This run uses the ASAP7 PDK with modified .lib files. The gates' delay, capacitance and power values were changed, so the results differ from those of the original ASAP7. The other PDK files (.lef, .gds, wire RC) are unchanged.

File: config.mk
export PLATFORM = asap7
export DESIGN_NAME = counter_capture
export DESIGN_NICKNAME = d
export VERILOG_FILES = /design/src/rtl/counter_capture.sv
export SDC_FILE = /design/constraint.sdc
export NUM_CORES = 1
export LEC_CHECK = 0
export BC_NLDM_LIB_FILES = /design/modified/asap7sc7p5t_AO_RVT_FF_nldm_211120.lib /design/modified/asap7sc7p5t_INVBUF_RVT_FF_nldm_220122.lib /design/modified/asap7sc7p5t_OA_RVT_FF_nldm_211120.lib /design/modified/asap7sc7p5t_SIMPLE_RVT_FF_nldm_211120.lib /design/modified/asap7sc7p5t_SEQ_RVT_FF_nldm_220123.lib
export BUFFER_PORTS_ARGS = -buffer_cell BUFx2_ASAP7_75t_R
export CELL_PAD_IN_SITES_DETAIL_PLACEMENT = 0
export CELL_PAD_IN_SITES_GLOBAL_PLACEMENT = 1
export CORE_ASPECT_RATIO = 1.25
export CORE_UTILIZATION = 37
export CORNER = BC
export CTS_CLUSTER_DIAMETER = 8
export DETAILED_ROUTE_END_ITERATION = 8
export PLACE_DENSITY = 0.81
export SYNTH_ARGS = -nofsm -noshare
export SYNTH_HDL_FRONTEND = slang
export SYNTH_SLANG_ARGS = --single-unit
File: constraint.sdc
# times in ps, capacitances in fF
create_clock -name c -period 235 [get_ports c]
set_clock_uncertainty 15 [all_clocks]
set_input_delay 11.75 -clock c [delete_from_list [all_inputs] [get_ports c]]
set_output_delay 11.75 -clock c [all_outputs]
set_load 2 [all_outputs]
File: src/rtl/counter_capture.sv
// counter_capture: free-running counter with synchronized event capture, wrap tracking and overrun flag
module counter_capture #(
    parameter int bits     = 8,
    parameter int maxvalue = 0,
    parameter int restart  = 0
) (
    input  logic            c,
    input  logic            clr,
    input  logic            en,
    input  logic            evt,
    input  logic            ack,
    output logic [bits-1:0] count,
    output logic [bits-1:0] cap,
    output logic            valid,
    output logic            wrap,
    output logic            miss
);
    localparam logic [bits-1:0] max_v = (maxvalue == 0) ? {bits{1'b1}} : bits'(maxvalue);
    localparam logic [bits-1:0] one_v = bits'(1);

    logic            s0_q, s0_d, s1_q, s1_d, s2_q, s2_d;
    logic [bits-1:0] count_q, count_d, cap_q, cap_d;
    logic            valid_q, valid_d, wrap_q, wrap_d, miss_q, miss_d;
    logic            wrap_pend_q, wrap_pend_d;
    logic            rise, wrap_ev, reload;

    // Next-state logic: capture on a synchronized rising edge of evt; a wrap in the capture cycle belongs to the next interval
    always_comb begin
        rise        = s1_q & ~s2_q;
        wrap_ev     = en & (count_q == max_v);
        reload      = (restart != 0) & rise;
        s0_d        = evt;
        s1_d        = s0_q;
        s2_d        = s1_q;
        count_d     = reload ? '0 : en ? (wrap_ev ? '0 : count_q + one_v) : count_q;
        cap_d       = rise ? count_q : cap_q;
        wrap_d      = rise ? wrap_pend_q : wrap_q;
        wrap_pend_d = reload ? 1'b0 : rise ? wrap_ev : (wrap_pend_q | wrap_ev);
        valid_d     = rise ? 1'b1 : ack ? 1'b0 : valid_q;
        miss_d      = miss_q | (rise & valid_q & ~ack);
    end

    // State registers with asynchronous clear
    always_ff @(posedge c or posedge clr) begin
        if (clr) begin
            s0_q        <= 1'b0;
            s1_q        <= 1'b0;
            s2_q        <= 1'b0;
            count_q     <= '0;
            cap_q       <= '0;
            valid_q     <= 1'b0;
            wrap_q      <= 1'b0;
            miss_q      <= 1'b0;
            wrap_pend_q <= 1'b0;
        end else begin
            s0_q        <= s0_d;
            s1_q        <= s1_d;
            s2_q        <= s2_d;
            count_q     <= count_d;
            cap_q       <= cap_d;
            valid_q     <= valid_d;
            wrap_q      <= wrap_d;
            miss_q      <= miss_d;
            wrap_pend_q <= wrap_pend_d;
        end
    end

    assign count = count_q;
    assign cap   = cap_q;
    assign valid = valid_q;
    assign wrap  = wrap_q;
    assign miss  = miss_q;
endmodule
File: asap7_excerpts/config.mk
# From asap7/config.mk (excerpt)
# A value set with ?= is a default, which the design's own settings replace.
export DONT_USE_CELLS          = *x1p*_ASAP7* *xp*_ASAP7*
export DONT_USE_CELLS          += SDF* ICG*
export IO_PLACER_H             ?= M4
export IO_PLACER_V             ?= M5
export PLACE_DENSITY ?= 0.60
export MIN_ROUTING_LAYER       ?= M2
export MIN_CLK_ROUTING_LAYER   ?= M4
export MAX_ROUTING_LAYER       ?= M7
File: asap7_excerpts/tech.lef
# From asap7/lef/asap7_tech_1x_201209.lef (excerpt)
LAYER M1
  TYPE ROUTING ;
  DIRECTION VERTICAL ;
  PITCH 0.036 ;
  WIDTH 0.018 ;
END M1
LAYER M2
  TYPE ROUTING ;
  DIRECTION HORIZONTAL ;
  WIDTH 0.018 ;
  PITCH 0.045 0.036 ;
END M2
LAYER M3
  TYPE ROUTING ;
  DIRECTION VERTICAL ;
  PITCH 0.036 ;
  WIDTH 0.018 ;
END M3
LAYER M4
  TYPE ROUTING ;
  DIRECTION HORIZONTAL ;
  PITCH 0.048 ;
  WIDTH 0.024 ;
END M4
LAYER M5
  TYPE ROUTING ;
  DIRECTION VERTICAL ;
  PITCH 0.048 ;
  WIDTH 0.024 ;
END M5
LAYER M6
  TYPE ROUTING ;
  DIRECTION HORIZONTAL ;
  PITCH 0.064 ;
  WIDTH 0.032 ;
END M6
LAYER M7
  TYPE ROUTING ;
  DIRECTION VERTICAL ;
  PITCH 0.064 ;
  WIDTH 0.032 ;
  TYPE ROUTING ;
  DIRECTION VERTICAL ;
END M7
# From asap7/lef/asap7sc7p5t_28_R_1x_220121a.lef (excerpt)
SITE asap7sc7p5t
  CLASS CORE ;
  SIZE 0.054 BY 0.270 ;
END asap7sc7p5t
File: asap7_excerpts/setRC.tcl
# From asap7/setRC.tcl (excerpt)
# Resistance in kohm and capacitance in fF, per um of wire. Final timing uses extracted values instead.
set_layer_rc -layer M2 -resistance 4.62311E-02 -capacitance 1.84542E-01
set_layer_rc -layer M3 -resistance 3.63251E-02 -capacitance 1.53955E-01
set_layer_rc -layer M4 -resistance 2.03083E-02 -capacitance 1.89434E-01
set_layer_rc -layer M5 -resistance 1.93005E-02 -capacitance 1.71593E-01
set_layer_rc -layer M6 -resistance 1.18619E-02 -capacitance 1.76146E-01
set_layer_rc -layer M7 -resistance 1.25311E-02 -capacitance 1.47030E-01
set_wire_rc -signal -resistance 3.23151E-02 -capacitance 1.73323E-01
set_wire_rc -clock -resistance 5.13971E-02 -capacitance 1.44549E-01
File: asap7_excerpts/modified/cells.lib
/* Modified .lib (not the original ASAP7 values) */
/* An excerpt, not the whole library; the values are the modified ones that the flow read. Cells:
   for some kinds of gate, the type with the most instances after synthesis. It also covers part of
   the worst setup path after layout. Delay tables are given for some arcs of that path, cut to the
   rows and columns near its slews and loads. Further tables are examples, with their first few
   index points only. Units and nominal conditions, the same in each file, are given once.
   Everything else is left out. */
/* /design/modified/asap7sc7p5t_AO_RVT_FF_nldm_211120.lib (modified) */
library (asap7sc7p5t_AO_RVT_FF_nldm_211120) {
  delay_model : table_lookup;
  capacitive_load_unit (1,ff);
  leakage_power_unit : "1pW";
  time_unit : "1ps";
  voltage_unit : "1V";
  nom_voltage : 0.77;
  lu_table_template (delay_template_7x7_x1) {
    variable_1 : input_net_transition;
    variable_2 : total_output_net_capacitance;
  }
  cell (AO21x1_ASAP7_75t_R) {
    area : 0.08748;
    leakage_power () {
      value : 56.5904;
    }
    pin (Y) {
      direction : output;
      function : "(A1 * A2) + (B)";
      timing () {
        related_pin : "A1";
        timing_sense : positive_unate;
        timing_type : combinational;
        cell_rise (delay_template_7x7_x1) {
          index_1 ("5, 10, 20");
          index_2 ("0.72, 1.44, 2.88");
          values ( \
            "15.3819, 18.2195, 23.3021", \
            "16.4771, 19.3194, 24.3953", \
            "18.2905, 21.1848, 26.3146" \
          );
        }
      }
    }
    pin (A1) {
      direction : input;
      capacitance : 0.830811;
    }
    pin (A2) {
      direction : input;
      capacitance : 0.849792;
    }
    pin (B) {
      direction : input;
      capacitance : 0.85018;
    }
  }
}
/* /design/modified/asap7sc7p5t_INVBUF_RVT_FF_nldm_220122.lib (modified) */
library (asap7sc7p5t_INVBUF_RVT_FF_nldm_211120) {
  lu_table_template (delay_template_7x7_x1) {
    variable_1 : input_net_transition;
    variable_2 : total_output_net_capacitance;
  }
  cell (BUFx2_ASAP7_75t_R) {
    area : 0.0729;
    leakage_power () {
      value : 64.3642;
    }
    pin (Y) {
      direction : output;
      function : "A";
      timing () {
        related_pin : "A";
        timing_sense : positive_unate;
        timing_type : combinational;
        cell_rise (delay_template_7x7_x1) {
          index_1 ("5, 10");
          index_2 ("1.44, 2.88");
          values ( \
            "14.2446, 16.8118", \
            "15.9563, 18.5169" \
          );
        }
      }
    }
    pin (A) {
      direction : input;
      capacitance : 0.698221;
    }
  }
  cell (INVx1_ASAP7_75t_R) {
    area : 0.04374;
    leakage_power () {
      value : 20.5482;
    }
    pin (Y) {
      direction : output;
      function : "!A";
    }
    pin (A) {
      direction : input;
      capacitance : 0.786273;
    }
  }
  cell (INVx2_ASAP7_75t_R) {
    area : 0.05832;
    pin (Y) {
      direction : output;
      function : "!A";
      timing () {
        related_pin : "A";
        timing_sense : negative_unate;
        timing_type : combinational;
        cell_rise (delay_template_7x7_x1) {
          index_1 ("40, 80");
          index_2 ("1.44, 2.88");
          values ( \
            "20.7484, 28.2576", \
            "27.8633, 38.1103" \
          );
        }
      }
    }
    pin (A) {
      direction : input;
      capacitance : 1.51852;
    }
  }
}
/* /design/modified/asap7sc7p5t_OA_RVT_FF_nldm_211120.lib (modified) */
library (asap7sc7p5t_OA_RVT_FF_nldm_211120) {
  lu_table_template (delay_template_7x7_x1) {
    variable_1 : input_net_transition;
    variable_2 : total_output_net_capacitance;
  }
  power_lut_template (power_template_7x7_x1) {
    variable_1 : input_transition_time;
    variable_2 : total_output_net_capacitance;
  }
  cell (OA21x2_ASAP7_75t_R) {
    area : 0.10206;
    leakage_power () {
      value : 82.8751;
    }
    pin (Y) {
      direction : output;
      function : "(A1 * B) + (A2 * B)";
      timing () {
        related_pin : "A1";
        timing_sense : positive_unate;
        timing_type : combinational;
        cell_rise (delay_template_7x7_x1) {
          index_1 ("5, 10");
          index_2 ("1.44, 2.88");
          values ( \
            "17.3581, 20.1666", \
            "18.9801, 21.7892" \
          );
        }
      }
      internal_power () {
        related_pin : "B";
        when : "(!A1 * A2)";
        rise_power (power_template_7x7_x1) {
          index_1 ("5, 10");
          index_2 ("1.44, 2.88, 5.76");
          values ( \
            "0.238788, 0.249839, 0.262153", \
            "0.232299, 0.242617, 0.255585" \
          );
        }
      }
    }
    pin (A1) {
      direction : input;
      capacitance : 0.655458;
    }
    pin (A2) {
      direction : input;
      capacitance : 0.687399;
    }
    pin (B) {
      direction : input;
      capacitance : 0.6745;
    }
  }
}
/* /design/modified/asap7sc7p5t_SIMPLE_RVT_FF_nldm_211120.lib (modified) */
library (asap7sc7p5t_SIMPLE_RVT_FF_nldm_250407) {
  lu_table_template (delay_template_7x7) {
    variable_1 : input_net_transition;
    variable_2 : total_output_net_capacitance;
  }
  power_lut_template (power_template_7x7) {
    variable_1 : input_transition_time;
    variable_2 : total_output_net_capacitance;
  }
  cell (AND3x1_ASAP7_75t_R) {
    area : 0.08748;
    cell_leakage_power : 39.979;
    leakage_power () {
      value : 39.979;
    }
    pin (Y) {
      direction : output;
      function : "(A * B * C)";
    }
    pin (A) {
      direction : input;
      capacitance : 0.672922;
    }
    pin (B) {
      direction : input;
      capacitance : 0.63082;
    }
    pin (C) {
      direction : input;
      capacitance : 0.66478;
    }
  }
  cell (AND5x1_ASAP7_75t_R) {
    area : 0.11664;
    pin (Y) {
      direction : output;
      function : "(A * B * C * D * E)";
      timing () {
        related_pin : "E";
        timing_sense : positive_unate;
        timing_type : combinational;
        cell_rise (delay_template_7x7) {
          index_1 ("20, 40");
          index_2 ("5.76, 11.52");
          values ( \
            "47.6039, 64.4693", \
            "49.1935, 66.1165" \
          );
        }
      }
    }
    pin (A) {
      direction : input;
      capacitance : 0.582754;
    }
    pin (B) {
      direction : input;
      capacitance : 0.53667;
    }
    pin (C) {
      direction : input;
      capacitance : 0.535215;
    }
    pin (D) {
      direction : input;
      capacitance : 0.534883;
    }
    pin (E) {
      direction : input;
      capacitance : 0.577217;
    }
  }
  cell (NAND2x1_ASAP7_75t_R) {
    area : 0.08748;
    cell_leakage_power : 35.7812;
    leakage_power () {
      value : 35.7812;
    }
    pin (Y) {
      direction : output;
      function : "(!A) + (!B)";
      timing () {
        related_pin : "A";
        timing_sense : negative_unate;
        timing_type : combinational;
        cell_rise (delay_template_7x7) {
          index_1 ("5, 10");
          index_2 ("0.72, 1.44");
          values ( \
            "8.37534, 10.5378", \
            "10.1455, 12.3209" \
          );
        }
      }
    }
    pin (A) {
      direction : input;
      capacitance : 1.38109;
    }
    pin (B) {
      direction : input;
      capacitance : 1.3831;
    }
  }
  cell (NOR2x1_ASAP7_75t_R) {
    area : 0.08748;
    cell_leakage_power : 31.1936;
    leakage_power () {
      value : 31.1936;
    }
    pin (Y) {
      direction : output;
      function : "(!A * !B)";
      timing () {
        related_pin : "A";
        timing_sense : negative_unate;
        timing_type : combinational;
        cell_rise (delay_template_7x7) {
          index_1 ("5, 10");
          index_2 ("0.72, 1.44, 2.88");
          values ( \
            "9.67885, 12.3736, 17.6442", \
            "11.4174, 14.1981, 19.4951" \
          );
        }
      }
    }
    pin (A) {
      direction : input;
      capacitance : 1.13302;
    }
    pin (B) {
      direction : input;
      capacitance : 1.14836;
    }
  }
  cell (OR2x2_ASAP7_75t_R) {
    area : 0.08748;
    cell_leakage_power : 68.3514;
    leakage_power () {
      value : 68.3514;
    }
    pin (Y) {
      direction : output;
      function : "(A) + (B)";
      timing () {
        related_pin : "A";
        timing_sense : positive_unate;
        timing_type : combinational;
        cell_rise (delay_template_7x7) {
          index_1 ("5, 10, 20");
          index_2 ("1.44, 2.88, 5.76");
          values ( \
            "14.855, 17.3046, 21.6227", \
            "16.4782, 18.9213, 23.2475", \
            "19.5373, 21.9804, 26.2952" \
          );
        }
      }
    }
    pin (A) {
      direction : input;
      capacitance : 0.878402;
    }
    pin (B) {
      direction : input;
      capacitance : 0.875224;
    }
  }
  cell (TIEHIx1_ASAP7_75t_R) {
    area : 0.04374;
    cell_leakage_power : 0.484314;
    leakage_power () {
      value : 0.484314;
    }
    pin (H) {
      direction : output;
      function : "1";
    }
  }
  cell (XNOR2x2_ASAP7_75t_R) {
    area : 0.16038;
    cell_leakage_power : 86.4444;
    leakage_power () {
      value : 86.4444;
    }
    pin (Y) {
      direction : output;
      function : "(A * B) + (!A * !B)";
      timing () {
        related_pin : "B";
        timing_sense : non_unate;
        timing_type : combinational;
        cell_rise (delay_template_7x7) {
          index_1 ("5, 10, 20");
          index_2 ("1.44, 2.88");
          values ( \
            "31.2318, 34.7324", \
            "33.4919, 36.9817", \
            "37.5487, 41.0364" \
          );
        }
      }
      internal_power () {
        related_pin : "B";
        rise_power (power_template_7x7) {
          index_1 ("5, 10");
          index_2 ("1.44, 2.88, 5.76");
          values ( \
            "1.1147, 1.13229, 1.14722", \
            "1.10405, 1.12059, 1.13643" \
          );
        }
      }
    }
    pin (A) {
      direction : input;
      capacitance : 1.63418;
    }
    pin (B) {
      direction : input;
      capacitance : 1.53165;
    }
  }
}
/* /design/modified/asap7sc7p5t_SEQ_RVT_FF_nldm_220123.lib (modified) */
library (asap7sc7p5t_SEQ_RVT_FF_nldm_220123) {
  lu_table_template (delay_template_7x7) {
    variable_1 : input_net_transition;
    variable_2 : total_output_net_capacitance;
  }
  power_lut_template (passive_power_template_7x1) {
    variable_1 : input_transition_time;
  }
  cell (DFFASRHQNx1_ASAP7_75t_R) {
    area : 0.37908;
    leakage_power () {
      value : 112.496;
    }
    pin (QN) {
      direction : output;
      function : "IQN";
      timing () {
        related_pin : "CLK";
        timing_sense : non_unate;
        timing_type : rising_edge;
        cell_fall (delay_template_7x7) {
          index_1 ("20, 40");
          index_2 ("2.88, 5.76, 11.52");
          values ( \
            "65.4068, 77.7344, 97.616", \
            "70.703, 83.0405, 102.934" \
          );
        }
      }
    }
    pin (CLK) {
      direction : input;
      capacitance : 0.533341;
      internal_power () {
        when : "(!D * !RESETN * !SETN * !QN)";
        rise_power (passive_power_template_7x1) {
          index_1 ("5, 10, 20");
          values ( \
            "0.391365, 0.385702, 0.380217" \
          );
        }
      }
    }
    pin (D) {
      direction : input;
      capacitance : 0.660835;
    }
    pin (RESETN) {
      direction : input;
      capacitance : 0.851084;
    }
    pin (SETN) {
      direction : input;
      capacitance : 1.23433;
    }
    ff (IQN,IQNN) {
      clear : "!SETN";
      clocked_on : "CLK";
      next_state : "!D";
      preset : "!RESETN";
    }
  }
}
The following results are with the modified .lib, not the original.
# Cells and area after synthesis, for the excerpt's cell types
synth_cell_usage:
  columns: ["cell", "n", "total_area_um2"]
  rows:
  - ["DFFASRHQNx1", 23, 8.719]
  - ["INVx1", 18, 0.787]
  - ["OA21x2", 9, 0.919]
  - ["AO21x1", 9, 0.787]
  - ["XNOR2x2", 5, 0.802]
  - ["INVx2", 4, 0.233]
  - ["OR2x2", 3, 0.262]
  - ["BUFx2", 3, 0.219]
  - ["AND3x1", 2, 0.175]
  - ["NAND2x1", 2, 0.175]
  - ["AND5x1", 1, 0.117]
  - ["NOR2x1", 1, 0.087]
  - ["TIEHIx1", 1, 0.044]
  - ["other types (8)", 11, 1.298]
  - ["all cells", 92, 14.624]

# Worst setup path after layout, arc by arc
# Loads are pin plus wire capacitance. Wire resistance can move a delay away from a plain table lookup.
layout_launch:
  path_kind: "register -> register"
  launch_clock_arrival_ps: 40.2
layout_path_arcs:
  columns: ["cell", "pins", "edge_in_out", "wire_delay_in_ps", "in_slew_ps", "fanout", "load_cap_fF", "arc_delay_ps"]
  rows:
  - ["DFFASRHQNx1", "CLK to QN", "rise to fall", 0.0, 32.3, 4, 5.25, 78.6]
  - ["INVx2", "A to Y", "fall to rise", 0.5, 51.0, 3, 2.09, 26.4]
  - ["AND5x1", "E to Y", "rise to rise", 0.1, 32.3, 1, 1.63, 36.5]
  - ["XNOR2x2", "B to Y", "rise to rise", 0.1, 18.6, 1, 0.76, 35.3]
layout_capture:
  arrival_time_ps: 217.7
  t_required_ps: 244.3
  slack_ps: 26.6

The following results are with the modified .lib, not the original.
==> results.py <==
metrics = {
    "run_status": {
        "status": "completed",
    },
    "route": {
        "drt-wirelength-per-cell_um": 1.23,
        "drt-total-wl_um": 250,
        "first_pass_iters": 2,
        "ant_nets": 0,
        "num_vias": 966,
        "drc_errors": 0,
        "drt_iter0_markers": 12,
        "routed_via_density": 4.74,
    },
    "clocking": {
        "numCtsBuffers": 3,
        "clk_root_buffer_cell": "BUFx2",
        "clkTransAtPathRegs_ps": 32,
        "cts_setup_buffers": 0,
        "htree_num_levels": 1,
        "cts_resized": 0,
        "cts_tree": "done",
        "clock_latency_ps": 40,
        "clock_path_buffers": 2,
        "cts.sinks": 23,
    },
    "synthesis": {
        "yosysTopAreaCell": "DFFASRHQNx1",
        "synth_commonest_cells": "DFFASRHQNx1 (23), INVx1 (18), AO21x1 (9), OA21x2 (9), XNOR2x2 (5)",
        "synth.most_common_cell": "DFFASRHQNx1",
        "async_flop_share_pct": 100,
        "synth_area_um2": 14.6,
        "ys_ff_latch": 23,
        "synth-seq-area-share_pct": 59.6,
        "ys_warn_count": 1,
        "yosysUniqueCellTypes": 21,
        "ys.flop_type": "DFFASRHQNx1",
        "yosys-top-cells-area": "DFFASRHQNx1 (60%), OA21x2 (6.3%), XNOR2x2 (5.5%)",
        "syn_avg_cell_area_um2": 0.159,
        "synth_top_area_share_pct": 59.6,
        "synthCells": 92,
    },
    "worst_hold_path": {
        "hold_class": "input pin to asynchronous set/reset pin",
    },
    "die": {
        "core_um2": 37.5,
        "io_pins": 24,
        "row_count": 25,
        "die_h_um": 9.03,
        "initial_core_util_pct": 39.0,
        "die_w_um": 7.62,
        "die_area_um2": 68.8,
    },
    "power": {
        "fin_total_pwr_mw": 0.633,
        "power_leakage_nw": 5.66,
        "p_per_area_nw_per_um2": 31600,
        "peakVddDrop_mv": 9.10,
    },
    "placement": {
        "numPortBuffers": 23,
        "gp_congestion": 0.480,
        "dp_hpwl_um": 190,
        "place_inst": 189,
    },
    "setup_path": {
        "cp.required_ps": 244,
        "worstPathMaxFanout": 4,
        "endpoint_kind": "register",
        "worstPathArrival_ps": 218,
        "worstSetupStartpointType": "register",
        "worstSetupPathType": "register to register",
    },
    "final_layout": {
        "final_nets": 160,
        "n_antenna_cell": 0,
        "stdcell_count": 204,
        "area_growth_pct": 37.0,
        "layout-drive-gt1-share_pct": 42.2,
        "final_util_pct": 53.4,
    },
    "timing": {
        "worst_pin_slew_ps": 83.6,
        "slew_violations": 0,
        "slew_headroom_pct": 73.9,
        "period_share_pct": 88.7,
        "hold_ws_ps": 2.24,
        "tns_ps": 0,
        "setup_viol": 0,
        "fmax_mhz": 4800,
        "rsz0062_at_grt": "no",
        "period_minus_slack_ps": 208,
        "hold_viol": 0,
    },
    "flow_run": {
        "maxCapViolCount": 0,
    },
    "global_routing": {
        "grt_util_all_layers_pct": 4.89,
        "grt_pass1_vias": 982,
        "grt_overflow": 0,
        "grt_max_degree": 24,
        "grt_pass1_wl_um": 430,
    },
}
-- worst paths after layout --
kind	from	to	slack, ps	cells past startpoint
max	count[3]	count[4]	27	3
min	clr	s0_q	2	5
max reg2reg	count[3]	count[4]	27	3
min reg2reg	s0_q	s1_q	30	1
max in group asynchronous	clr	valid	181	5
min in group c	evt	s0_q	3	5
-- cell usage in the layout (no fill, tap or decap), types with 3 or more instances in the layout --
master and count:
BUFx2 38, DFFASRHQNx1 23, TIEHIx1 23, INVx1 18, AO21x1 9, OA21x2 9
XNOR2x2 5, BUFx3 5, INVx2 4, OR2x2 3
-- critical path, stage by stage (launching register included) --
cell and delay (ps):
DFFASRHQNx1 79, INVx2 26, AND5x1 36, XNOR2x2 35
-- state kept, by name (all words and copies together) (netlist names) --
name         flops
wrap_pend_q      1
cap              8
count            8
s2_q             1
s1_q             1
miss             1
wrap             1
s0_q             1
valid            1
-- area by class of cell --
cell class | instances | area, um2
Clock buffer | 4 | 0.292
Fill cell | 221 | 17.5
Inverter | 23 | 1.09
Multi-Input combinational cell | 42 | 4.55
Sequential cell | 23 | 8.72
Tap cell | 50 | 1.46
Tie cell | 23 | 1.01
Timing Repair Buffer | 39 | 2.92
-- layer usage --
layer  wire length, um  global-route usage [%]  vias up  share of wire [%]
M2                  86                    9.35      525                 34
M7                   0                       0        -                  0
M1                   -                       -      383                  -
M6                   0                       0        0                  0
M4                  14                    1.44       18                5.6
M3                 136                    10.6       40                 54
M5                  12                    2.29        0                4.8
-- kinds of logic after synthesis --
logic type      Yosys count  share of synthesized area [%]
compound gates           21                           14.1
xor+xnor                  7                           7.88
buf+inv                  26                           8.97
flops                    23                           59.6
other cells               1                          0.299
simple gates             14                           9.17
-- report_power, final --
part	total [mW]	internal, mW	leakage (nW)	switching [mW]
combinational	0.282	0.135	3.89	0.147
sequential	0.287	0.247	1.63	0.0397
clock	0.0650	0.0190	0.129	0.0460
total	0.633	0.401	5.66	0.233
-- timing repair --
| item | 4_1_cts | 5_1_grt |
|---|---|---|
| endpoints found under the setup margin | 0 | 0 |
| endpoints found under the hold margin | 29 | 0 |
| hold buffers | 11 | 0 |
-- metrics by stage --
| stage | instance area (um2) | setup WS, ps |
|---|---|---|
| 2_1_floorplan | 15.6 | 20.6 |
| 3_3_place_gp | 18.9 | 35.2 |
| 3_5_place_dp | 18.9 | 33.1 |
| 4_1_cts | 20.0 | 27.2 |
| 5_1_grt | 20.0 | 21.9 |
| 6_report | 20.0 | 26.6 |
Power figures use the tool's default switching activity.
